This run uses the ASAP7 PDK with modified .lib files. The gates' delay, capacitance and power values were changed, so the results differ from those of the original ASAP7. The other PDK files (.lef, .gds, wire RC) are unchanged.

$ cat src/rtl/fetch_queue.sv
// fetch_queue: instruction prefetch queue with credit-limited requests and redirect flush
//
// Issues word-aligned instruction-memory reads, buffers the in-order responses
// in a DEPTH-entry FIFO and presents them to the execute stage. A redirect
// flushes the FIFO and restarts fetch; responses still owed by memory for the
// abandoned path are counted out in the DRAIN state before fetch resumes.
//
// Build option: define FETCH_QUEUE_BYPASS_EN to let a response reach out_* in
// the same cycle when the FIFO is empty. Undefined (default) gives a fully
// registered path from rsp_* to out_* with one cycle of latency.
//
// Ports:
//   clk, rst          rising-edge clock, synchronous active-high reset
//   req_valid/ready   instruction-memory read handshake
//   req_addr          fetch address (word aligned)
//   rsp_valid/data    in-order read data from memory
//   redirect/_pc      flush and restart fetch at redirect_pc (low bits ignored)
//   out_valid/ready   head-entry handshake to the execute stage
//   out_inst, out_pc  head instruction word and its address (0 when empty)
module fetch_queue #(
    parameter int          DEPTH    = 4,
    parameter logic [31:0] RESET_PC = 32'h0000_0000
) (
    input  logic        clk,
    input  logic        rst,
    output logic        req_valid,
    input  logic        req_ready,
    output logic [31:0] req_addr,
    input  logic        rsp_valid,
    input  logic [31:0] rsp_data,
    input  logic        redirect,
    input  logic [31:0] redirect_pc,
    output logic        out_valid,
    input  logic        out_ready,
    output logic [31:0] out_inst,
    output logic [31:0] out_pc
);
    localparam int AW = $clog2(DEPTH);
    localparam int CW = $clog2(DEPTH + 1);

    typedef enum logic {RUN, DRAIN} state_t;

    state_t        state;
    logic [31:0]   fetch_pc;
    logic [31:0]   rsp_pc;
    logic [CW-1:0] inflight;
    logic [CW-1:0] count;
    logic [CW-1:0] drop;
    logic [AW-1:0] head;
    logic [AW-1:0] tail;
    logic [31:0]   mem_pc   [DEPTH];
    logic [31:0]   mem_inst [DEPTH];

    logic          run;
    logic          fifo_valid;
    logic          bypass;
    logic          accept;
    logic          push;
    logic          pop;
    logic [CW:0]   credit_used;
    logic [CW-1:0] inflight_left;
    logic [31:0]   redirect_aligned;

    assign run = !rst && state == RUN;

    // Every accepted request owns a FIFO slot until its entry is popped, so
    // inflight+count never exceeds DEPTH. Using the registered count means a
    // pop only frees credit from the following cycle.
    assign credit_used = {1'b0, inflight} + {1'b0, count};
    assign req_valid   = run && !redirect && credit_used < (CW + 1)'(DEPTH);
    assign req_addr    = rst ? RESET_PC : fetch_pc;
    assign accept      = req_valid && req_ready;

    assign fifo_valid = run && count != '0;
`ifdef FETCH_QUEUE_BYPASS_EN
    assign bypass = run && !redirect && count == '0 && rsp_valid;
`else
    assign bypass = 1'b0;
`endif

    assign out_valid = fifo_valid || bypass;
    assign out_inst  = fifo_valid ? mem_inst[head] : bypass ? rsp_data : '0;
    assign out_pc    = fifo_valid ? mem_pc[head]   : bypass ? rsp_pc   : '0;

    // A bypassed response consumed immediately never enters the FIFO.
    assign push = run && !redirect && rsp_valid && !(bypass && out_ready);
    assign pop  = fifo_valid && !redirect && out_ready;

    // Responses arriving together with a redirect belong to the old path and
    // are simply not counted as still owed.
    assign inflight_left    = inflight - CW'(rsp_valid);
    assign redirect_aligned = redirect_pc & ~32'h3;

    always_ff @(posedge clk) begin
        if (rst) begin
            state    <= RUN;
            fetch_pc <= RESET_PC;
            rsp_pc   <= RESET_PC;
            inflight <= '0;
            count    <= '0;
            drop     <= '0;
            head     <= '0;
            tail     <= '0;
        end else if (redirect) begin
            fetch_pc <= redirect_aligned;
            rsp_pc   <= redirect_aligned;
            inflight <= inflight_left;
            drop     <= inflight_left;
            count    <= '0;
            head     <= '0;
            tail     <= '0;
            state    <= inflight_left != '0 ? DRAIN : RUN;
        end else if (state == DRAIN) begin
            inflight <= inflight_left;
            drop     <= drop - CW'(rsp_valid);
            if (rsp_valid && drop == CW'(1))
                state <= RUN;
        end else begin
            if (accept)
                fetch_pc <= fetch_pc + 32'd4;
            if (rsp_valid)
                rsp_pc <= rsp_pc + 32'd4;
            inflight <= inflight_left + CW'(accept);
            if (push)
                tail <= tail + AW'(1);
            if (pop)
                head <= head + AW'(1);
            count <= count + CW'(push) - CW'(pop);
        end
    end

    always_ff @(posedge clk) begin
        if (push) begin
            mem_pc[tail]   <= rsp_pc;
            mem_inst[tail] <= rsp_data;
        end
    end
endmodule

$ cat config.mk
export PLATFORM = asap7
export DESIGN_NAME = fetch_queue
export DESIGN_NICKNAME = d
export VERILOG_FILES = /design/src/rtl/fetch_queue.sv
export SDC_FILE = /design/constraint.sdc
export NUM_CORES = 1
export LEC_CHECK = 0
export ABC_AREA = 1
export ABC_CLOCK_PERIOD_IN_PS = 325
export BC_NLDM_LIB_FILES = /design/modified/asap7sc7p5t_AO_RVT_FF_nldm_211120.lib /design/modified/asap7sc7p5t_INVBUF_RVT_FF_nldm_220122.lib /design/modified/asap7sc7p5t_OA_RVT_FF_nldm_211120.lib /design/modified/asap7sc7p5t_SIMPLE_RVT_FF_nldm_211120.lib /design/modified/asap7sc7p5t_SEQ_RVT_FF_nldm_220123.lib
export BUFFER_PORTS_ARGS = -buffer_cell BUFx2_ASAP7_75t_R
export CELL_PAD_IN_SITES_DETAIL_PLACEMENT = 1
export CELL_PAD_IN_SITES_GLOBAL_PLACEMENT = 2
export CORE_MARGIN = 0.5
export CORE_UTILIZATION = 36
export CORNER = BC
export CTS_CLUSTER_DIAMETER = 20
export CTS_CLUSTER_SIZE = 8
export DETAILED_ROUTE_END_ITERATION = 10
export GPL_TIMING_DRIVEN = 0
export PLACE_DENSITY = 0.82
export SETUP_SLACK_MARGIN = 5.0
export SLEW_MARGIN = 0
export SYNTH_ARGS = -nofsm -noshare
export SYNTH_HDL_FRONTEND = slang
export SYNTH_SLANG_ARGS = --single-unit
$ cat constraint.sdc
# times in ps, capacitances in fF
create_clock -name clk -period 325 [get_ports clk]
set_input_delay 48.75 -clock clk [delete_from_list [all_inputs] [get_ports clk]]
set_output_delay 48.75 -clock clk [all_outputs]
set_load 1 [all_outputs]
$ cat asap7_excerpts/config.mk
# Excerpt of asap7/config.mk
# The design's config.mk overrides what is set with ?=.
export DONT_USE_CELLS          = *x1p*_ASAP7* *xp*_ASAP7*
export DONT_USE_CELLS          += SDF* ICG*
export IO_PLACER_H             ?= M4
export IO_PLACER_V             ?= M5
export PLACE_DENSITY ?= 0.60
export MIN_ROUTING_LAYER       ?= M2
export MIN_CLK_ROUTING_LAYER   ?= M4
export MAX_ROUTING_LAYER       ?= M7
$ cat asap7_excerpts/tech.lef
# Excerpt of asap7/lef/asap7_tech_1x_201209.lef
LAYER M1
  TYPE ROUTING ;
  DIRECTION VERTICAL ;
  PITCH 0.036 ;
  WIDTH 0.018 ;
END M1
LAYER M2
  TYPE ROUTING ;
  DIRECTION HORIZONTAL ;
  WIDTH 0.018 ;
  PITCH 0.045 0.036 ;
END M2
LAYER M3
  TYPE ROUTING ;
  DIRECTION VERTICAL ;
  PITCH 0.036 ;
  WIDTH 0.018 ;
END M3
LAYER M4
  TYPE ROUTING ;
  DIRECTION HORIZONTAL ;
  PITCH 0.048 ;
  WIDTH 0.024 ;
END M4
LAYER M5
  TYPE ROUTING ;
  DIRECTION VERTICAL ;
  PITCH 0.048 ;
  WIDTH 0.024 ;
END M5
LAYER M6
  TYPE ROUTING ;
  DIRECTION HORIZONTAL ;
  PITCH 0.064 ;
  WIDTH 0.032 ;
END M6
LAYER M7
  TYPE ROUTING ;
  DIRECTION VERTICAL ;
  PITCH 0.064 ;
  WIDTH 0.032 ;
  TYPE ROUTING ;
  DIRECTION VERTICAL ;
END M7
# Excerpt of asap7/lef/asap7sc7p5t_28_R_1x_220121a.lef
SITE asap7sc7p5t
  CLASS CORE ;
  SIZE 0.054 BY 0.270 ;
END asap7sc7p5t
$ cat asap7_excerpts/setRC.tcl
# Excerpt of asap7/setRC.tcl
# kohm/um and fF/um, for estimates until the routed wires are extracted.
set_layer_rc -layer M2 -resistance 4.62311E-02 -capacitance 1.84542E-01
set_layer_rc -layer M3 -resistance 3.63251E-02 -capacitance 1.53955E-01
set_layer_rc -layer M4 -resistance 2.03083E-02 -capacitance 1.89434E-01
set_layer_rc -layer M5 -resistance 1.93005E-02 -capacitance 1.71593E-01
set_layer_rc -layer M6 -resistance 1.18619E-02 -capacitance 1.76146E-01
set_layer_rc -layer M7 -resistance 1.25311E-02 -capacitance 1.47030E-01
set_wire_rc -signal -resistance 3.23151E-02 -capacitance 1.73323E-01
set_wire_rc -clock -resistance 5.13971E-02 -capacitance 1.44549E-01
$ cat asap7_excerpts/modified/cells.lib
/* modified .lib (not the original values) */
/* An excerpt, not the whole library; the values are the modified ones that the flow read. Cells:
   for some kinds of gate, the type with the most total area after synthesis (run 1). It also covers
   part of the worst setup path after layout (run 1). Delay tables are given for some arcs of that
   path, cut to the rows and columns near its slews and loads. Where several tables fit an arc's
   edges, the slowest sets its delay; tables that set no delay on this path are left out. The other
   tables are samples, cut to their first index points. All files have the units and conditions of
   the first. Other cells, attributes and tables are omitted. */
/* /design/modified/asap7sc7p5t_AO_RVT_FF_nldm_211120.lib (modified) */
library (asap7sc7p5t_AO_RVT_FF_nldm_211120) {
  delay_model : table_lookup;
  capacitive_load_unit (1,ff);
  leakage_power_unit : "1pW";
  time_unit : "1ps";
  voltage_unit : "1V";
  nom_voltage : 0.77;
  lu_table_template (delay_template_7x7_x1) {
    variable_1 : input_net_transition;
    variable_2 : total_output_net_capacitance;
  }
  cell (AO21x1_ASAP7_75t_R) {
    area : 0.08748;
    leakage_power () {
      value : 133.685;
    }
    pin (Y) {
      direction : output;
      function : "(A1 * A2) + (B)";
      timing () {
        related_pin : "A2";
        timing_sense : positive_unate;
        timing_type : combinational;
        cell_fall (delay_template_7x7_x1) {
          index_1 ("5, 10, 20");
          index_2 ("0.72, 1.44");
          values ( \
            "20.0103, 23.2228", \
            "22.0443, 25.2445", \
            "25.8865, 29.1316" \
          );
        }
      }
      timing () {
        related_pin : "B";
        timing_sense : positive_unate;
        timing_type : combinational;
        when : "(!A1 * A2)";
        cell_fall (delay_template_7x7_x1) {
          index_1 ("10, 20");
          index_2 ("0.72, 1.44");
          values ( \
            "23.829, 27.0624", \
            "26.9202, 30.1856" \
          );
        }
      }
    }
    pin (A1) {
      direction : input;
      capacitance : 0.489806;
      rise_capacitance : 0.489806;
      fall_capacitance : 0.483162;
    }
    pin (A2) {
      direction : input;
      capacitance : 0.500997;
      rise_capacitance : 0.500997;
      fall_capacitance : 0.500861;
    }
    pin (B) {
      direction : input;
      capacitance : 0.501226;
      rise_capacitance : 0.495186;
      fall_capacitance : 0.501226;
    }
  }
}
/* /design/modified/asap7sc7p5t_INVBUF_RVT_FF_nldm_220122.lib (modified) */
library (asap7sc7p5t_INVBUF_RVT_FF_nldm_211120) {
  lu_table_template (delay_template_7x7_x1) {
    variable_1 : input_net_transition;
    variable_2 : total_output_net_capacitance;
  }
  cell (BUFx2_ASAP7_75t_R) {
    area : 0.0729;
    leakage_power () {
      value : 142.645;
    }
    pin (Y) {
      direction : output;
      function : "A";
      timing () {
        related_pin : "A";
        timing_sense : positive_unate;
        timing_type : combinational;
        cell_rise (delay_template_7x7_x1) {
          index_1 ("20, 40, 80");
          index_2 ("1.44, 2.88");
          values ( \
            "23.9508, 27.1603", \
            "29.1448, 32.4576", \
            "35.8455, 39.3421" \
          );
        }
      }
    }
    pin (A) {
      direction : input;
      capacitance : 0.675139;
      rise_capacitance : 0.675139;
      fall_capacitance : 0.674746;
    }
  }
  cell (INVx1_ASAP7_75t_R) {
    area : 0.04374;
    leakage_power () {
      value : 43.0534;
    }
    pin (Y) {
      direction : output;
      function : "!A";
      timing () {
        related_pin : "A";
        timing_sense : negative_unate;
        timing_type : combinational;
        cell_rise (delay_template_7x7_x1) {
          index_1 ("5, 10");
          index_2 ("0.72, 1.44");
          values ( \
            "7.51617, 10.3741", \
            "9.65508, 12.8077" \
          );
        }
      }
    }
    pin (A) {
      direction : input;
      capacitance : 0.567484;
      rise_capacitance : 0.567453;
      fall_capacitance : 0.567484;
    }
  }
}
/* /design/modified/asap7sc7p5t_OA_RVT_FF_nldm_211120.lib (modified) */
library (asap7sc7p5t_OA_RVT_FF_nldm_211120) {
  lu_table_template (delay_template_7x7_x1) {
    variable_1 : input_net_transition;
    variable_2 : total_output_net_capacitance;
  }
  power_lut_template (power_template_7x7_x1) {
    variable_1 : input_transition_time;
    variable_2 : total_output_net_capacitance;
  }
  cell (OA21x2_ASAP7_75t_R) {
    area : 0.10206;
    leakage_power () {
      value : 174.038;
    }
    pin (Y) {
      direction : output;
      function : "(A1 * B) + (A2 * B)";
      timing () {
        related_pin : "A1";
        timing_sense : positive_unate;
        timing_type : combinational;
        cell_rise (delay_template_7x7_x1) {
          index_1 ("5, 10");
          index_2 ("1.44, 2.88");
          values ( \
            "18.6205, 21.6333", \
            "20.3604, 23.3739" \
          );
        }
      }
      internal_power () {
        related_pin : "B";
        when : "(!A1 * A2)";
        rise_power (power_template_7x7_x1) {
          index_1 ("5, 10, 20");
          index_2 ("1.44, 2.88, 5.76");
          values ( \
            "0.240999, 0.252152, 0.26458", \
            "0.23445, 0.244863, 0.257952", \
            "0.229171, 0.236623, 0.241213" \
          );
        }
      }
    }
    pin (A1) {
      direction : input;
      capacitance : 0.507053;
      rise_capacitance : 0.500298;
      fall_capacitance : 0.507053;
    }
    pin (A2) {
      direction : input;
      capacitance : 0.531762;
      rise_capacitance : 0.531762;
      fall_capacitance : 0.531705;
    }
    pin (B) {
      direction : input;
      capacitance : 0.521783;
      rise_capacitance : 0.521783;
      fall_capacitance : 0.515987;
    }
  }
}
/* /design/modified/asap7sc7p5t_SIMPLE_RVT_FF_nldm_211120.lib (modified) */
library (asap7sc7p5t_SIMPLE_RVT_FF_nldm_250407) {
  lu_table_template (delay_template_7x7) {
    variable_1 : input_net_transition;
    variable_2 : total_output_net_capacitance;
  }
  power_lut_template (power_template_7x7) {
    variable_1 : input_transition_time;
    variable_2 : total_output_net_capacitance;
  }
  cell (AND3x1_ASAP7_75t_R) {
    area : 0.08748;
    cell_leakage_power : 88.3408;
    leakage_power () {
      value : 88.3408;
    }
    pin (Y) {
      direction : output;
      function : "(A * B * C)";
      timing () {
        related_pin : "A";
        timing_sense : positive_unate;
        timing_type : combinational;
        cell_rise (delay_template_7x7) {
          index_1 ("5, 10, 20");
          index_2 ("0.72, 1.44");
          values ( \
            "17.6378, 20.5044", \
            "19.044, 21.8946", \
            "21.8313, 24.6969" \
          );
        }
      }
    }
    pin (A) {
      direction : input;
      capacitance : 0.56839;
      rise_capacitance : 0.567607;
      fall_capacitance : 0.56839;
    }
    pin (B) {
      direction : input;
      capacitance : 0.532829;
      rise_capacitance : 0.532829;
      fall_capacitance : 0.52311;
    }
    pin (C) {
      direction : input;
      capacitance : 0.561513;
      rise_capacitance : 0.561513;
      fall_capacitance : 0.551126;
    }
  }
  cell (FAx1_ASAP7_75t_R) {
    area : 0.20412;
    cell_leakage_power : 235.597;
    leakage_power () {
      value : 235.597;
    }
    pin (CON) {
      direction : output;
      function : "(!A * !B) + (!A * !CI) + (!B * !CI)";
      timing () {
        related_pin : "A";
        timing_sense : negative_unate;
        timing_type : combinational;
        cell_rise (delay_template_7x7) {
          index_1 ("5, 10, 20");
          index_2 ("0.72, 1.44");
          values ( \
            "20.2264, 25.6694", \
            "22.1766, 27.6379", \
            "25.744, 31.2051" \
          );
        }
      }
    }
    pin (SN) {
      direction : output;
      function : "(A * B * !CI) + (A * !B * CI) + (!A * B * CI) + (!A * !B * !CI)";
    }
    pin (A) {
      direction : input;
      capacitance : 1.73679;
      rise_capacitance : 1.73679;
      fall_capacitance : 1.73519;
    }
    pin (B) {
      direction : input;
      capacitance : 1.90568;
      rise_capacitance : 1.9029;
      fall_capacitance : 1.90568;
    }
    pin (CI) {
      direction : input;
      capacitance : 1.4036;
      rise_capacitance : 1.40168;
      fall_capacitance : 1.4036;
    }
  }
  cell (NAND2x1_ASAP7_75t_R) {
    area : 0.08748;
    cell_leakage_power : 92.0087;
    leakage_power () {
      value : 92.0087;
    }
    pin (Y) {
      direction : output;
      function : "(!A) + (!B)";
      timing () {
        related_pin : "A";
        timing_sense : negative_unate;
        timing_type : combinational;
        cell_rise (delay_template_7x7) {
          index_1 ("5, 10");
          index_2 ("0.72, 1.44");
          values ( \
            "10.159, 12.7819", \
            "12.3061, 14.9447" \
          );
        }
      }
      internal_power () {
        related_pin : "B";
        rise_power (power_template_7x7) {
          index_1 ("5, 10, 20");
          index_2 ("0.72, 1.44, 2.88");
          values ( \
            "0.173525, 0.189719, 0.204536", \
            "0.158265, 0.172315, 0.188657", \
            "0.15287, 0.161275, 0.172551" \
          );
        }
      }
    }
    pin (A) {
      direction : input;
      capacitance : 0.992662;
      rise_capacitance : 0.992662;
      fall_capacitance : 0.961685;
    }
    pin (B) {
      direction : input;
      capacitance : 0.994106;
      rise_capacitance : 0.992625;
      fall_capacitance : 0.994106;
    }
  }
  cell (NOR2x1_ASAP7_75t_R) {
    area : 0.08748;
    cell_leakage_power : 59.6348;
    leakage_power () {
      value : 59.6348;
    }
    pin (Y) {
      direction : output;
      function : "(!A * !B)";
      timing () {
        related_pin : "A";
        timing_sense : negative_unate;
        timing_type : combinational;
        cell_rise (delay_template_7x7) {
          index_1 ("5, 10");
          index_2 ("0.72, 1.44, 2.88");
          values ( \
            "12.0128, 15.3573, 21.8988", \
            "14.1705, 17.6218, 24.196" \
          );
        }
      }
    }
    pin (A) {
      direction : input;
      capacitance : 1.26375;
      rise_capacitance : 1.22119;
      fall_capacitance : 1.26375;
    }
    pin (B) {
      direction : input;
      capacitance : 1.28086;
      rise_capacitance : 1.28086;
      fall_capacitance : 1.27859;
    }
  }
  cell (OR2x2_ASAP7_75t_R) {
    area : 0.08748;
    cell_leakage_power : 250.978;
    leakage_power () {
      value : 250.978;
    }
    pin (Y) {
      direction : output;
      function : "(A) + (B)";
      timing () {
        related_pin : "A";
        timing_sense : positive_unate;
        timing_type : combinational;
        cell_rise (delay_template_7x7) {
          index_1 ("5, 10, 20");
          index_2 ("1.44, 2.88, 5.76");
          values ( \
            "25.5678, 29.7838, 37.2161", \
            "28.3615, 32.5665, 40.0126", \
            "33.6268, 37.8317, 45.258" \
          );
        }
      }
    }
    pin (A) {
      direction : input;
      capacitance : 0.597084;
      rise_capacitance : 0.583971;
      fall_capacitance : 0.597084;
    }
    pin (B) {
      direction : input;
      capacitance : 0.594924;
      rise_capacitance : 0.594924;
      fall_capacitance : 0.59433;
    }
  }
  cell (TIELOx1_ASAP7_75t_R) {
    area : 0.04374;
    cell_leakage_power : 2.5144;
    leakage_power () {
      value : 2.5144;
    }
    pin (L) {
      direction : output;
      function : "0";
    }
  }
  cell (XOR2x2_ASAP7_75t_R) {
    area : 0.16038;
    cell_leakage_power : 301.245;
    leakage_power () {
      value : 301.245;
    }
    pin (Y) {
      direction : output;
      function : "(A * !B) + (!A * B)";
      timing () {
        related_pin : "A";
        timing_sense : non_unate;
        timing_type : combinational;
        cell_rise (delay_template_7x7) {
          index_1 ("5, 10");
          index_2 ("1.44, 2.88, 5.76");
          values ( \
            "36.3799, 40.4514, 47.3824", \
            "38.6908, 42.7688, 49.6984" \
          );
        }
      }
    }
    pin (A) {
      direction : input;
      capacitance : 0.846452;
      rise_capacitance : 0.780911;
      fall_capacitance : 0.846452;
    }
    pin (B) {
      direction : input;
      capacitance : 0.919479;
      rise_capacitance : 0.919479;
      fall_capacitance : 0.91392;
    }
  }
}
/* /design/modified/asap7sc7p5t_SEQ_RVT_FF_nldm_220123.lib (modified) */
library (asap7sc7p5t_SEQ_RVT_FF_nldm_220123) {
  lu_table_template (delay_template_7x7) {
    variable_1 : input_net_transition;
    variable_2 : total_output_net_capacitance;
  }
  power_lut_template (passive_power_template_7x1) {
    variable_1 : input_transition_time;
  }
  cell (DFFHQNx1_ASAP7_75t_R) {
    area : 0.2916;
    leakage_power () {
      value : 328.522;
    }
    pin (QN) {
      direction : output;
      function : "IQN";
    }
    pin (CLK) {
      direction : input;
      capacitance : 0.600311;
      rise_capacitance : 0.595066;
      fall_capacitance : 0.600311;
      internal_power () {
        when : "(!D * !QN)";
        fall_power (passive_power_template_7x1) {
          index_1 ("5, 10, 20");
          values ( \
            "0.912422, 0.905057, 0.898503" \
          );
        }
      }
    }
    pin (D) {
      direction : input;
      capacitance : 0.714552;
      rise_capacitance : 0.714552;
      fall_capacitance : 0.712144;
    }
    ff (IQN,IQNN) {
      clocked_on : "CLK";
      next_state : "!D";
    }
  }
  cell (DFFHQNx2_ASAP7_75t_R) {
    area : 0.30618;
    pin (QN) {
      direction : output;
      function : "IQN";
      timing () {
        related_pin : "CLK";
        timing_sense : non_unate;
        timing_type : rising_edge;
        cell_fall (delay_template_7x7) {
          index_1 ("10, 20, 40");
          index_2 ("5.76, 11.52, 23.04");
          values ( \
            "69.2414, 82.2628, 103.3", \
            "72.876, 85.8982, 106.936", \
            "78.1267, 91.1468, 112.19" \
          );
        }
      }
    }
    pin (CLK) {
      direction : input;
      capacitance : 0.600253;
      rise_capacitance : 0.595027;
      fall_capacitance : 0.600253;
    }
    pin (D) {
      direction : input;
      capacitance : 0.714786;
      rise_capacitance : 0.714786;
      fall_capacitance : 0.712347;
    }
    ff (IQN,IQNN) {
      clocked_on : "CLK";
      next_state : "!D";
    }
  }
}
# results with the modified .lib
# The excerpt's cells in the synthesized netlist (run 1)
[synth_cell_usage] cell="DFFHQNx1" count=324 area_um2=94.478
[synth_cell_usage] cell="OA21x2" count=280 area_um2=28.577
[synth_cell_usage] cell="NAND2x1" count=308 area_um2=26.944
[synth_cell_usage] cell="AO21x1" count=289 area_um2=25.282
[synth_cell_usage] cell="BUFx2" count=105 area_um2=7.654
[synth_cell_usage] cell="AND3x1" count=83 area_um2=7.261
[synth_cell_usage] cell="NOR2x1" count=71 area_um2=6.211
[synth_cell_usage] cell="INVx1" count=120 area_um2=5.249
[synth_cell_usage] cell="XOR2x2" count=9 area_um2=1.443
[synth_cell_usage] cell="OR2x2" count=3 area_um2=0.262
[synth_cell_usage] cell="FAx1" count=1 area_um2=0.204
[synth_cell_usage] cell="TIELOx1" count=1 area_um2=0.044
[synth_cell_usage] cell="other types (23)" count=351 area_um2=41.334
[synth_cell_usage] cell="total" count=1945 area_um2=244.944

# Slew, load and delay along the final worst setup path (run 1)
# Extracted parasitics: loads include the wires, and delays are computed at the effective capacitance, not at the whole load.
[layout_launch] path_kind="register to output" launch_clock_arrival_ps=108.8
[layout_path_arcs] cell="DFFHQNx2" arc="CLK->QN" edge_in_out="rise->fall" wire_delay_in_ps=0.0 input_transition_ps=12.4 fanout=8 output_load_fF=12.62 cell_delay_ps=82.6
[layout_path_arcs] cell="BUFx6f" arc="A->Y" edge_in_out="fall->fall" wire_delay_in_ps=5.6 input_transition_ps=67.1 fanout=6 output_load_fF=13.75 cell_delay_ps=42.2
[layout_path_arcs] cell="BUFx6f" arc="A->Y" edge_in_out="fall->fall" wire_delay_in_ps=3.3 input_transition_ps=26.8 fanout=10 output_load_fF=8.14 cell_delay_ps=28.4
[layout_path_arcs] cell="AO21x1" arc="A2->Y" edge_in_out="fall->fall" wire_delay_in_ps=1.6 input_transition_ps=16.9 fanout=1 output_load_fF=0.74 cell_delay_ps=24.8
[layout_path_arcs] cell="AO21x1" arc="B->Y" edge_in_out="fall->fall" wire_delay_in_ps=0.1 input_transition_ps=11.3 fanout=1 output_load_fF=1.10 cell_delay_ps=25.9
[layout_path_arcs] cell="AOI21x1" arc="A2->Y" edge_in_out="fall->rise" wire_delay_in_ps=0.1 input_transition_ps=13.9 fanout=1 output_load_fF=1.22 cell_delay_ps=16.1
[layout_path_arcs] cell="BUFx2" arc="A->Y" edge_in_out="rise->rise" wire_delay_in_ps=0.2 input_transition_ps=22.4 fanout=1 output_load_fF=1.39 cell_delay_ps=24.4
[layout_capture] t_arrival_ps=364.3 required_ps=276.2 setup_slack_ps=-88.0

# results with the modified .lib
==> run_summary.xml, run 1 <==
<?xml version="1.0" encoding="UTF-8"?>
<metrics>
  <group name="status">
    <metric name="outcome" unit="">complete, but fails checks</metric>
    <metric name="failed_checks" unit="">setup timing</metric>
  </group>
  <group name="timing">
    <metric name="hold_viol_final" unit="">0</metric>
    <metric name="period_share" unit="">1.27</metric>
    <metric name="clock.fmax" unit="GHz">2.42</metric>
    <metric name="timing.final.setup_violations" unit="">78</metric>
    <metric name="maxSlewHeadroom" unit="">0.763</metric>
    <metric name="finalClockSkew" unit="ps">11.8</metric>
    <metric name="whs" unit="ps">5.35</metric>
    <metric name="worst_pin_slew" unit="ps">75.9</metric>
    <metric name="finalCriticalPeriod" unit="ps">413</metric>
    <metric name="setup_slack" unit="ps">-88.0</metric>
    <metric name="final-max-slew-violation-count" unit="">0</metric>
    <metric name="rsz0062_at_grt" unit="">yes</metric>
  </group>
  <group name="critical_path">
    <metric name="worst-endpoint-required" unit="ps">276</metric>
    <metric name="worst-path-max-fanout" unit="">10</metric>
    <metric name="crit_path_cell_trace" unit="">BUFx6f, BUFx6f, AO21x1, AO21x1, AOI21x1, BUFx2</metric>
    <metric name="crit_type" unit="">flop to output pin</metric>
    <metric name="arrival_time_of_data_at_the_critical_path_endpoint" unit="ps">364</metric>
    <metric name="timing.critical_path.slowest_stage_cell" unit="">DFFHQNx2_ASAP7_75t_R</metric>
    <metric name="worstPathBufferInverterCount" unit="">3</metric>
    <metric name="timing.critical_path.to_type" unit="">output pin</metric>
    <metric name="cpPeakStageDelay" unit="ps">83</metric>
    <metric name="cp_top_family" unit="">buffers and inverters</metric>
    <metric name="worstSetupStartpointType" unit="">flop</metric>
  </group>
  <group name="layout">
    <metric name="antennaDiodeCount" unit="">0</metric>
    <metric name="layout-drive-gt1-share" unit="">0.409</metric>
    <metric name="final_common_cell" unit="">BUFx2_ASAP7_75t_R</metric>
    <metric name="layout.area.seq" unit="um2">94.5</metric>
    <metric name="multi_input_area" unit="um2">131</metric>
    <metric name="final_nets" unit="">2434</metric>
    <metric name="fin_util" unit="">0.446</metric>
    <metric name="layout_common_cells" unit="">BUFx2_ASAP7_75t_R (381), DFFHQNx1_ASAP7_75t_R (321), NAND2x1_ASAP7_75t_R (305)</metric>
    <metric name="area_grow_syn2layout" unit="%">23.0</metric>
    <metric name="num-fill-cells" unit="">4313</metric>
  </group>
  <group name="floorplanning">
    <metric name="fp.coreArea" unit="um2">675</metric>
    <metric name="dieWidth" unit="um">27.1</metric>
    <metric name="dieArea" unit="um2">734</metric>
    <metric name="die_y" unit="um">27.1</metric>
    <metric name="top_level_ports" unit="">168</metric>
    <metric name="std_cell_rows" unit="">96</metric>
    <metric name="initial_core_util" unit="">0.363</metric>
  </group>
  <group name="logic_synthesis">
    <metric name="yosysWarningCount" unit="">1</metric>
    <metric name="synth_cells" unit="">1945</metric>
    <metric name="synth-seq-area-share" unit="">0.386</metric>
    <metric name="yosys.cell_types.count" unit="">35</metric>
    <metric name="syn_avg_cell_area" unit="um2">0.126</metric>
    <metric name="syn-cell-area" unit="um2">245</metric>
    <metric name="synth-seq-cells" unit="">324</metric>
  </group>
  <group name="global_route">
    <metric name="grt_first_pass_wirelength" unit="um">10000</metric>
    <metric name="grt_pass1_vias" unit="">18400</metric>
    <metric name="overflow" unit="">0</metric>
    <metric name="global_route.usage.total" unit="">0.108</metric>
    <metric name="pin_count_of_the_biggest_net_entering_global_routing" unit="">13</metric>
  </group>
  <group name="clocking">
    <metric name="number_of_buffers_between_clock_root_and_the_deepest_sink" unit="">3</metric>
    <metric name="htree_levels" unit="">2</metric>
    <metric name="clkSlewWorstSetupHoldPaths" unit="ps">13</metric>
    <metric name="root_buffer" unit="">BUFx8_ASAP7_75t_R</metric>
    <metric name="worstSkewPairLatency" unit="ps">111</metric>
    <metric name="cts_tree" unit="">built</metric>
    <metric name="cts_inserted_buffers" unit="">46</metric>
    <metric name="cts_sinks" unit="">324</metric>
  </group>
  <group name="power">
    <metric name="irDropWorstVdd" unit="mV">7.44</metric>
    <metric name="total_power_of_the_final_layout" unit="W">0.00478</metric>
    <metric name="power.density" unit="nW/um2">15900</metric>
    <metric name="p_leak" unit="nW">358</metric>
  </group>
  <group name="place">
    <metric name="place_ws" unit="ps">-51.7</metric>
    <metric name="portBuffers" unit="">159</metric>
    <metric name="dp_hpwl" unit="um">4720</metric>
    <metric name="gp_routability_congestion" unit="">0.552</metric>
  </group>
  <group name="routing">
    <metric name="avgRoutedWirePerCell" unit="um">2.62</metric>
    <metric name="drt-initial-drc-count" unit="">265</metric>
    <metric name="ant_nets" unit="">0</metric>
    <metric name="dr.pass1.iters" unit="">4</metric>
    <metric name="drt_wl_total" unit="um">6810</metric>
    <metric name="drc" unit="">0</metric>
    <metric name="vias" unit="">18800</metric>
    <metric name="detail_route.vias_per_cell" unit="">7.21</metric>
  </group>
  <group name="flow_run">
    <metric name="max-cap-violations" unit="">0</metric>
  </group>
  <group name="min_path">
    <metric name="class_of_the_tightest_hold_or_removal_check" unit="">input pin to flop</metric>
  </group>
</metrics>
## cells by family (layout without fill, tap and decap cells)
group | count (synthesis) | count (layout) | share of synthesized area
AO/OA/AOI/OAI | 758 | 758 | 0.312
AND/OR/NAND/NOR | 573 | 573 | 0.211
flip-flops | 324 | 324 | 0.386
buffers and inverters | 274 | 690 | 0.0810
XOR/XNOR | 14 | 14 | 0.00917
adder cells (fa/ha/maj) | 1 | 1 | 0.000833
other | 1 | 4 | 0.000179
## per-layer routing
metal / vias up / track usage / wire (um)
M7: - / 0 / 0
M5: 2 / 0.0151 / 115
M4: 155 / 0.0208 / 415
M6: 0 / 0 / 0
M1: 7306 / - / -
M3: 731 / 0.241 / 3570
M2: 10600 / 0.243 / 2720
## worst register-to-register path, stage by stage, from the launching register on
cell and delay [ps]:
DFFHQNx2_ASAP7_75t_R 57, BUFx3_ASAP7_75t_R 25, BUFx6f_ASAP7_75t_R 19, AO21x1_ASAP7_75t_R 25, OAI21x1_ASAP7_75t_R 15, INVx2_ASAP7_75t_R 14, NAND2x2_ASAP7_75t_R 17, BUFx3_ASAP7_75t_R 21
OAI21x1_ASAP7_75t_R 16, BUFx6f_ASAP7_75t_R 31, BUFx3_ASAP7_75t_R 33, OAI21x1_ASAP7_75t_R 11, INVx1_ASAP7_75t_R 14, OAI21x1_ASAP7_75t_R 8, AND2x2_ASAP7_75t_R 17
## report_power, final
group	switching, W	leakage (nW)	internal [W]
clock network	0.000778	24.1	0.00105
logic	0.000290	236	0.000410
registers	0.000103	97.9	0.00215
total	0.00117	358	0.00361
## synthesized netlist by cell type
library cell	count	area share
DFFHQNx1_ASAP7_75t_R	324	0.39
NAND2x1_ASAP7_75t_R	308	0.11
AO21x1_ASAP7_75t_R	289	0.10
OA21x2_ASAP7_75t_R	280	0.12
INVx1_ASAP7_75t_R	120	0.021
BUFx2_ASAP7_75t_R	105	0.031
AOI21x1_ASAP7_75t_R	95	0.045
AND3x1_ASAP7_75t_R	83	0.030
OAI21x1_ASAP7_75t_R	76	0.036
NOR2x1_ASAP7_75t_R	71	0.025
AND2x2_ASAP7_75t_R	68	0.024
AND4x1_ASAP7_75t_R	16	0.0067
BUFx3_ASAP7_75t_R	16	0.0057
NAND3x1_ASAP7_75t_R	15	0.0098
BUFx12f_ASAP7_75t_R	14	0.015
OAI22x1_ASAP7_75t_R	9	0.0054
XOR2x2_ASAP7_75t_R	9	0.0059
INVx2_ASAP7_75t_R	8	0.0019
BUFx6f_ASAP7_75t_R	7	0.0042
XNOR2x2_ASAP7_75t_R	5	0.0033
AO32x1_ASAP7_75t_R	3	0.0014
OA211x2_ASAP7_75t_R	3	0.0014
OR2x2_ASAP7_75t_R	3	0.0011
OR3x1_ASAP7_75t_R	3	0.0011
AND2x4_ASAP7_75t_R	2	0.0012
AOI221x1_ASAP7_75t_R	2	0.0017
BUFx4f_ASAP7_75t_R	2	0.00095
INVx3_ASAP7_75t_R	2	0.00060
AO22x1_ASAP7_75t_R	1	0.00054
FAx1_ASAP7_75t_R	1	0.00083
NAND2x2_ASAP7_75t_R	1	0.00060
NOR2x2_ASAP7_75t_R	1	0.00060
NOR3x1_ASAP7_75t_R	1	0.00065
OR4x1_ASAP7_75t_R	1	0.00042
TIELOx1_ASAP7_75t_R	1	0.00018
## flip-flops by register name (all words and copies together) (netlist names), named ones only
name,flops
tail,2
state,1
inflight,3
rsp_pc,30
mem_pc,120
mem_inst,128
count,3
fetch_pc,30
drop,3
head,2
## per-stage QoR
step           setup TNS (ps)  cells  instance area [um2]
3_3_place_gp            -2889   2348                  264
2_1_floorplan               0   1948                  245
4_1_cts                 -5315   2574                  295
6_report                -5302   2605                  301
5_1_grt                 -6298   2605                  301
3_5_place_dp            -2733   2348                  264
## path summary, 6_finish.rpt
kind,from,end,slack [ps],cells past startpoint
setup / recovery,flop,out_pc[26],-88,6
hold / removal,redirect_pc[2],fetch_pc[2],5,5
setup reg to reg,count[1],fetch_pc[31],-9,14
hold reg to reg,mem_inst[0][6],mem_inst[0][6],59,2
## cell type report
cell class / count / share of cell area
multi-input cells: 1346 / 0.435
flip-flops and latches: 324 / 0.314
repair buffers: 368 / 0.100
plain buffers: 143 / 0.0564
clock buffers: 46 / 0.0466
well taps: 241 / 0.0233
inverters: 130 / 0.0208
clock inverters: 3 / 0.00358
tie cells: 4 / 0.000581
## what timing repair did
action	CTS	global route
pin swaps	13	6
setup buffers	13	16
gates resized for setup	106	98
cloned	6	18
endpoints found under the hold margin	189	0
setup endpoints to repair	66	185
hold buffers	158	0
No activity file was read; power rests on OpenSTA's default activity.
==> run 2, diff against run 1 <==
PLACE_DENSITY = unset   (was 0.82)
PLACE_DENSITY_LB_ADDON = 0.1   (was unset)
# results with the modified .lib
==> run 2 against run 1 <==
  * The flow still finishes with violations (setup timing)
  * Die area is the same
  * Combinational power grew 2%
  * Sequential power is essentially flat
  * Non-clock buffer count grew 8
  * Clock skew shrank 0.097 ps
  * Sequential share of layout area shrank 0.38 points
  * Global-route usage grew 0.30 points
==> run_summary.xml, run 2 (synthesis results as in run 1) <==
<?xml version="1.0" encoding="UTF-8"?>
<metrics>
  <group name="status">
    <metric name="outcome" unit="">complete, but fails checks</metric>
    <metric name="failed_checks" unit="">setup timing</metric>
  </group>
  <group name="layout">
    <metric name="layout_common_cells" unit="">BUFx2_ASAP7_75t_R (354), DFFHQNx1_ASAP7_75t_R (321), NAND2x1_ASAP7_75t_R (295)</metric>
    <metric name="area_grow_syn2layout" unit="%">24.5</metric>
    <metric name="final_common_cell" unit="">BUFx2_ASAP7_75t_R</metric>
    <metric name="layout.area.seq" unit="um2">94.5</metric>
    <metric name="num-fill-cells" unit="">4381</metric>
    <metric name="largest_registers" unit="">mem_inst (128), mem_pc (120)</metric>
    <metric name="multi_input_area" unit="um2">132</metric>
    <metric name="final_nets" unit="">2443</metric>
    <metric name="layout-drive-gt1-share" unit="">0.410</metric>
    <metric name="register_bank_with_the_most_flops" unit="">mem_inst</metric>
    <metric name="largest_register_ffs" unit="">128</metric>
    <metric name="antennaDiodeCount" unit="">0</metric>
  </group>
  <group name="critical_path">
    <metric name="arrival_time_of_data_at_the_critical_path_endpoint" unit="ps">360</metric>
    <metric name="timing.critical_path.slowest_stage_cell" unit="">DFFHQNx2_ASAP7_75t_R</metric>
    <metric name="worst-endpoint-required" unit="ps">276</metric>
    <metric name="timing.critical_path.to_type" unit="">output pin</metric>
    <metric name="worstSetupStartpointType" unit="">flop</metric>
    <metric name="cpPeakStageDelay" unit="ps">80</metric>
    <metric name="crit_path_cell_trace" unit="">BUFx6f, BUFx6f, AO21x1, AO21x1, AOI21x1, BUFx3</metric>
    <metric name="crit_type" unit="">flop to output pin</metric>
    <metric name="worst-path-max-fanout" unit="">6</metric>
  </group>
  <group name="floorplanning">
    <metric name="die_y" unit="um">27.1</metric>
    <metric name="std_cell_rows" unit="">96</metric>
    <metric name="top_level_ports" unit="">168</metric>
    <metric name="fp.coreArea" unit="um2">675</metric>
    <metric name="dieWidth" unit="um">27.1</metric>
    <metric name="dieArea" unit="um2">734</metric>
    <metric name="initial_core_util" unit="">0.363</metric>
  </group>
  <group name="global_route">
    <metric name="overflow" unit="">0</metric>
    <metric name="global_route.usage.total" unit="">0.111</metric>
    <metric name="grt_first_pass_wirelength" unit="um">10200</metric>
    <metric name="grt_pass1_vias" unit="">18100</metric>
    <metric name="pin_count_of_the_biggest_net_entering_global_routing" unit="">20</metric>
  </group>
  <group name="routing">
    <metric name="drc" unit="">0</metric>
    <metric name="drt_wl_total" unit="um">7030</metric>
    <metric name="ant_nets" unit="">0</metric>
    <metric name="avgRoutedWirePerCell" unit="um">2.69</metric>
    <metric name="detail_route.vias_per_cell" unit="">7.12</metric>
    <metric name="dr.pass1.iters" unit="">4</metric>
    <metric name="drt-initial-drc-count" unit="">228</metric>
    <metric name="vias" unit="">18600</metric>
  </group>
  <group name="power">
    <metric name="power_report.internal_total" unit="W">0.00364</metric>
    <metric name="pwr-share-seq" unit="">0.469</metric>
    <metric name="p_leak" unit="nW">372</metric>
    <metric name="irDropWorstVdd" unit="mV">6.43</metric>
    <metric name="clock_power_share" unit="">0.383</metric>
    <metric name="power.density" unit="nW/um2">15800</metric>
    <metric name="swShare" unit="">0.245</metric>
    <metric name="switching_power" unit="W">0.00118</metric>
    <metric name="total_power_of_the_final_layout" unit="W">0.00482</metric>
    <metric name="gate_power_share" unit="">0.148</metric>
  </group>
  <group name="timing">
    <metric name="setup_slack" unit="ps">-83.6</metric>
    <metric name="rsz0062_at_grt" unit="">yes</metric>
    <metric name="clock.fmax" unit="GHz">2.45</metric>
    <metric name="finalCriticalPeriod" unit="ps">409</metric>
    <metric name="timing.final.setup_violations" unit="">128</metric>
    <metric name="worst_pin_slew" unit="ps">81.5</metric>
    <metric name="final-max-slew-violation-count" unit="">0</metric>
    <metric name="period_share" unit="">1.26</metric>
    <metric name="hold_viol_final" unit="">0</metric>
    <metric name="setup_tns" unit="ps">-5437</metric>
    <metric name="maxSlewHeadroom" unit="">0.745</metric>
    <metric name="finalClockSkew" unit="ps">11.7</metric>
  </group>
  <group name="clocking">
    <metric name="cts_sinks" unit="">324</metric>
    <metric name="clkSlewWorstSetupHoldPaths" unit="ps">13</metric>
    <metric name="worstSkewPairLatency" unit="ps">113</metric>
    <metric name="number_of_buffers_between_clock_root_and_the_deepest_sink" unit="">3</metric>
    <metric name="cts_inserted_buffers" unit="">46</metric>
    <metric name="root_buffer" unit="">BUFx8_ASAP7_75t_R</metric>
    <metric name="htree_levels" unit="">2</metric>
    <metric name="cts_tree" unit="">built</metric>
  </group>
  <group name="place">
    <metric name="portBuffers" unit="">159</metric>
    <metric name="gp_routability_congestion" unit="">0.553</metric>
    <metric name="dp_hpwl" unit="um">4820</metric>
  </group>
  <group name="flow_run">
    <metric name="max-cap-violations" unit="">0</metric>
  </group>
  <group name="min_path">
    <metric name="class_of_the_tightest_hold_or_removal_check" unit="">input pin to flop</metric>
  </group>
</metrics>
==> run 2: cell count changes in the layout (fill, tap and decap cells not counted), sizes merged <==
cell and change:
BUF +9, INV +1
==> run 2: what timing repair did <==
action,4_1_cts,5_1_grt
pin swaps,22,3
hold buffers,163,0
cloned,7,21
setup endpoints to repair,67,292
endpoints found under the hold margin,192,0
setup buffers,17,12
resized for setup,144,122
==> run 2: per-stage QoR <==
| step | worst slack [ps] | area (um2) | instances | util | hold slack [ps] |
|---|---|---|---|---|---|
| 6_report | -83.6 | 305 | 2615 | 0.452 | 6.79 |
| 4_1_cts | -88.3 | 296 | 2583 | 0.439 | 0.372 |
| 3_3_place_gp | -65.2 | 264 | 2348 | 0.391 | 57.9 |
| 5_1_grt | -96.5 | 305 | 2615 | 0.452 | 2.64 |
| 2_1_floorplan | 0.208 | 245 | 1948 | - | 54.3 |
| 3_5_place_dp | -65.7 | 264 | 2348 | 0.391 | 58.0 |
==> run 2: area by class of cell <==
cell class / count / share of cell area
multi-input combinational: 1346 / 0.432
sequential: 324 / 0.310
timing repair buffer: 378 / 0.106
buffer: 141 / 0.0577
clock buffer: 47 / 0.0471
tap: 241 / 0.0231
inverter: 130 / 0.0200
clock inverter: 3 / 0.00316
tie: 4 / 0.000574
timing repair inverter: 1 / 0.000335
==> run 2: path summary, 6_finish.rpt <==
check / depth (start not counted) / endpoint / from / slack (ps)
worst max-delay path: 6 / out_pc[19] / flop / -84
worst min-delay path: 6 / fetch_pc[9] / redirect_pc[9] / 7
worst max register to register: 13 / mem_pc[0][3] / state / -20
worst min register to register: 2 / mem_inst[0][5] / mem_inst[0][5] / 58
==> run 2: power groups by stage <==
stage               Combinational [W]  Clock (W)  Sequential (W)
finish                       0.000711    0.00185         0.00226
global route                 0.000744    0.00193         0.00227
CTS                          0.000682    0.00187         0.00226
detailed placement           0.000633          0         0.00232
global placement             0.000628          0         0.00232
floorplan                    0.000546          0         0.00230
==> run 2: worst max-delay path: cells and delay by family, from the launching register on <==
family | cells | cell delay, ps
flops | 1 | 80
compound gates | 3 | 73
buf+inv | 3 | 89
==> run 2: routing by layer <==
layer | track usage | vias up | wire (um)
M1 | - | 7325 | -
M2 | 0.254 | 10500 | 2910
M3 | 0.243 | 662 | 3620
M4 | 0.0210 | 151 | 360
M5 | 0.0178 | 0 | 137
M6 | 0 | 0 | 0
M7 | 0 | - | 0
==> run 3, diff against run 2 <==
MAX_ROUTING_LAYER = M5   (was unset)
PLACE_DENSITY = 0.84   (was unset)
PLACE_DENSITY_LB_ADDON = unset   (was 0.1)
SETUP_SLACK_MARGIN = 20.0   (was 5.0)
# results with the modified .lib
==> run 3 against run 2 <==
  * The flow still finishes with violations (setup timing)
  * Global-route usage up 3.1 points
  * Power up 0.54%
  * Core utilization up 2.4 points
  * First-iteration DRC count down 20%
  * Register-to-register slack about the same
  * Critical path depth unchanged
  * Count of clock-buffer cells in the layout unchanged
  * Critical endpoint is now out_pc[14]
  * Largest cell class unchanged
  * Design area up 5.3%
==> run_summary.xml, run 3 (synthesis results as in run 1) <==
<?xml version="1.0" encoding="UTF-8"?>
<metrics>
  <group name="status">
    <metric name="outcome" unit="">complete, but fails checks</metric>
    <metric name="failed_checks" unit="">setup timing</metric>
  </group>
  <group name="timing">
    <metric name="setup_slack" unit="ps">-91.7</metric>
    <metric name="rsz0062_at_grt" unit="">yes</metric>
    <metric name="maxSlewHeadroom" unit="">0.757</metric>
    <metric name="period_share" unit="">1.28</metric>
    <metric name="setup_tns" unit="ps">-6709</metric>
    <metric name="finalCriticalPeriod" unit="ps">417</metric>
    <metric name="worst_pin_slew" unit="ps">77.8</metric>
    <metric name="timing.final.setup_violations" unit="">222</metric>
    <metric name="finalClockSkew" unit="ps">11.5</metric>
    <metric name="whs" unit="ps">6.71</metric>
    <metric name="final-max-slew-violation-count" unit="">0</metric>
    <metric name="clock.fmax" unit="GHz">2.40</metric>
    <metric name="hold_viol_final" unit="">0</metric>
  </group>
  <group name="critical_path">
    <metric name="crit_path_cell_trace" unit="">BUFx6f, BUFx6f, AO21x1, AO21x1, AOI21x1, BUFx3</metric>
    <metric name="worst-path-max-fanout" unit="">6</metric>
    <metric name="worstPathBufferInverterCount" unit="">3</metric>
    <metric name="timing.critical_path.to_type" unit="">output pin</metric>
    <metric name="worst-endpoint-required" unit="ps">276</metric>
    <metric name="cp_top_family" unit="">buffers and inverters</metric>
    <metric name="arrival_time_of_data_at_the_critical_path_endpoint" unit="ps">368</metric>
    <metric name="worstSetupStartpointType" unit="">flop</metric>
    <metric name="cpPeakStageDelay" unit="ps">82</metric>
    <metric name="crit_type" unit="">flop to output pin</metric>
    <metric name="timing.critical_path.slowest_stage_cell" unit="">DFFHQNx2_ASAP7_75t_R</metric>
  </group>
  <group name="layout">
    <metric name="num-fill-cells" unit="">4244</metric>
    <metric name="layout-drive-gt1-share" unit="">0.445</metric>
    <metric name="antennaDiodeCount" unit="">0</metric>
    <metric name="largest_registers" unit="">mem_inst (128), mem_pc (120)</metric>
    <metric name="area_grow_syn2layout" unit="%">31.1</metric>
    <metric name="final_common_cell" unit="">BUFx2_ASAP7_75t_R</metric>
    <metric name="largest_register_ffs" unit="">128</metric>
    <metric name="final_nets" unit="">2487</metric>
    <metric name="layout.area.seq" unit="um2">94.7</metric>
    <metric name="layout_common_cells" unit="">BUFx2_ASAP7_75t_R (326), DFFHQNx1_ASAP7_75t_R (310), AO21x1_ASAP7_75t_R (289)</metric>
    <metric name="multi_input_area" unit="um2">134</metric>
    <metric name="register_bank_with_the_most_flops" unit="">mem_inst</metric>
  </group>
  <group name="routing">
    <metric name="detail_route.vias_per_cell" unit="">7.30</metric>
    <metric name="dr.pass1.iters" unit="">4</metric>
    <metric name="drt_wl_total" unit="um">7300</metric>
    <metric name="drc" unit="">0</metric>
    <metric name="ant_nets" unit="">0</metric>
    <metric name="drt-initial-drc-count" unit="">183</metric>
    <metric name="dr_wl_m4" unit="um">446</metric>
    <metric name="m2_layer_wirelength_in_the_final_routing" unit="um">2830</metric>
    <metric name="avgRoutedWirePerCell" unit="um">2.74</metric>
    <metric name="m3_length" unit="um">3880</metric>
    <metric name="vias" unit="">19400</metric>
  </group>
  <group name="power">
    <metric name="power.density" unit="nW/um2">15100</metric>
    <metric name="p_leak" unit="nW">427</metric>
    <metric name="irDropWorstVdd" unit="mV">6.75</metric>
  </group>
  <group name="clocking">
    <metric name="cts_tree" unit="">built</metric>
    <metric name="root_buffer" unit="">BUFx8_ASAP7_75t_R</metric>
    <metric name="worstSkewPairLatency" unit="ps">112</metric>
    <metric name="cts_inserted_buffers" unit="">46</metric>
    <metric name="clkSlewWorstSetupHoldPaths" unit="ps">13</metric>
    <metric name="cts_sinks" unit="">324</metric>
    <metric name="number_of_buffers_between_clock_root_and_the_deepest_sink" unit="">3</metric>
    <metric name="htree_levels" unit="">2</metric>
  </group>
  <group name="floorplanning">
    <metric name="dieWidth" unit="um">27.1</metric>
    <metric name="initial_core_util" unit="">0.363</metric>
    <metric name="top_level_ports" unit="">168</metric>
    <metric name="std_cell_rows" unit="">96</metric>
    <metric name="die_y" unit="um">27.1</metric>
    <metric name="dieArea" unit="um2">734</metric>
    <metric name="fp.coreArea" unit="um2">675</metric>
  </group>
  <group name="global_route">
    <metric name="global_route.usage.total" unit="">0.142</metric>
    <metric name="overflow" unit="">0</metric>
    <metric name="pin_count_of_the_biggest_net_entering_global_routing" unit="">13</metric>
    <metric name="grt_first_pass_wirelength" unit="um">10200</metric>
    <metric name="grt_pass1_vias" unit="">18500</metric>
  </group>
  <group name="place">
    <metric name="gp_routability_congestion" unit="">0.581</metric>
    <metric name="portBuffers" unit="">159</metric>
    <metric name="dp_hpwl" unit="um">4700</metric>
  </group>
  <group name="min_path">
    <metric name="class_of_the_tightest_hold_or_removal_check" unit="">input pin to flop</metric>
  </group>
  <group name="flow_run">
    <metric name="max-cap-violations" unit="">0</metric>
  </group>
</metrics>
-- run 3: changes by cell type in the layout (fill, tap and decap cells not counted), moves of 16 or more --
cell                 delta
BUFx12f_ASAP7_75t_R    +45
BUFx2_ASAP7_75t_R      -28
NAND2x1_ASAP7_75t_R    -23
NAND2x2_ASAP7_75t_R    +23
INVx1_ASAP7_75t_R      -18
INVx2_ASAP7_75t_R      +16
-- run 3: worst paths after layout --
| path | depth (start not counted) | startpoint | slack [ps] | end |
|---|---|---|---|---|
| max | 6 | flop | -92 | out_pc[14] |
| min | 4 | redirect | 7 | drop[1] |
| max reg2reg | 13 | state | -22 | mem_pc[0][24] |
| min reg2reg | 2 | mem_inst[1][27] | 59 | mem_inst[1][27] |
-- run 3: stage by stage --
step / std cells / worst slack, ps / utilization / total power [W] / cell area [um2]
after floorplan: 1948 / 0.208 / - / 0.00285 / 245
final: 2659 / -91.7 / 0.476 / 0.00485 / 321
after global placement: 2348 / -52.0 / 0.391 / 0.00294 / 264
after global routing: 2659 / -99.6 / 0.476 / 0.00496 / 321
after detailed placement: 2348 / -52.5 / 0.391 / 0.00295 / 264
after CTS: 2591 / -90.5 / 0.443 / 0.00480 / 299
-- run 3: tightest hold or removal path: cells and delay by family --
family,cells,cell delay (ps)
and+or+nand+nor,2,50
AOI/OAI and AO/OA,1,10
buffers and inverters,1,23
-- run 3: report_power, final --
group / total [W] / internal [W] / switching (W)
Combinational: 0.000733 / 0.000430 / 0.000302
Sequential: 0.00227 / 0.00216 / 0.000113
Clock: 0.00184 / 0.00106 / 0.000781
-- run 3: timing repair --
action,4_1_cts,5_1_grt
endpoints found under the setup margin,70,349
hold endpoints to repair,190,0
pin swaps,36,20
gates cloned,9,50
hold buffers,157,0
setup buffers,27,20
resized for setup,204,320
-- run 3: area by class of cell --
class / instances / share of cell area
Clock inverter: 3 / 0.00300
Clock buffer: 47 / 0.0447
Inverter: 130 / 0.0207
Tap cell: 241 / 0.0219
Sequential cell: 324 / 0.295
Timing Repair Buffer: 418 / 0.126
Tie cell: 4 / 0.000545
Buffer: 144 / 0.0702
Multi-Input combinational cell: 1346 / 0.417
Timing Repair inverter: 2 / 0.00104
-- run 3: routing by layer --
metal  vias up  GRT usage  part of all wire
M1        7413          -                 -
M3         825      0.245              0.53
M6           0          -                 0
M4         155     0.0194             0.061
M5           0     0.0164             0.020
M7           -          -                 0
M2       11000      0.245              0.39
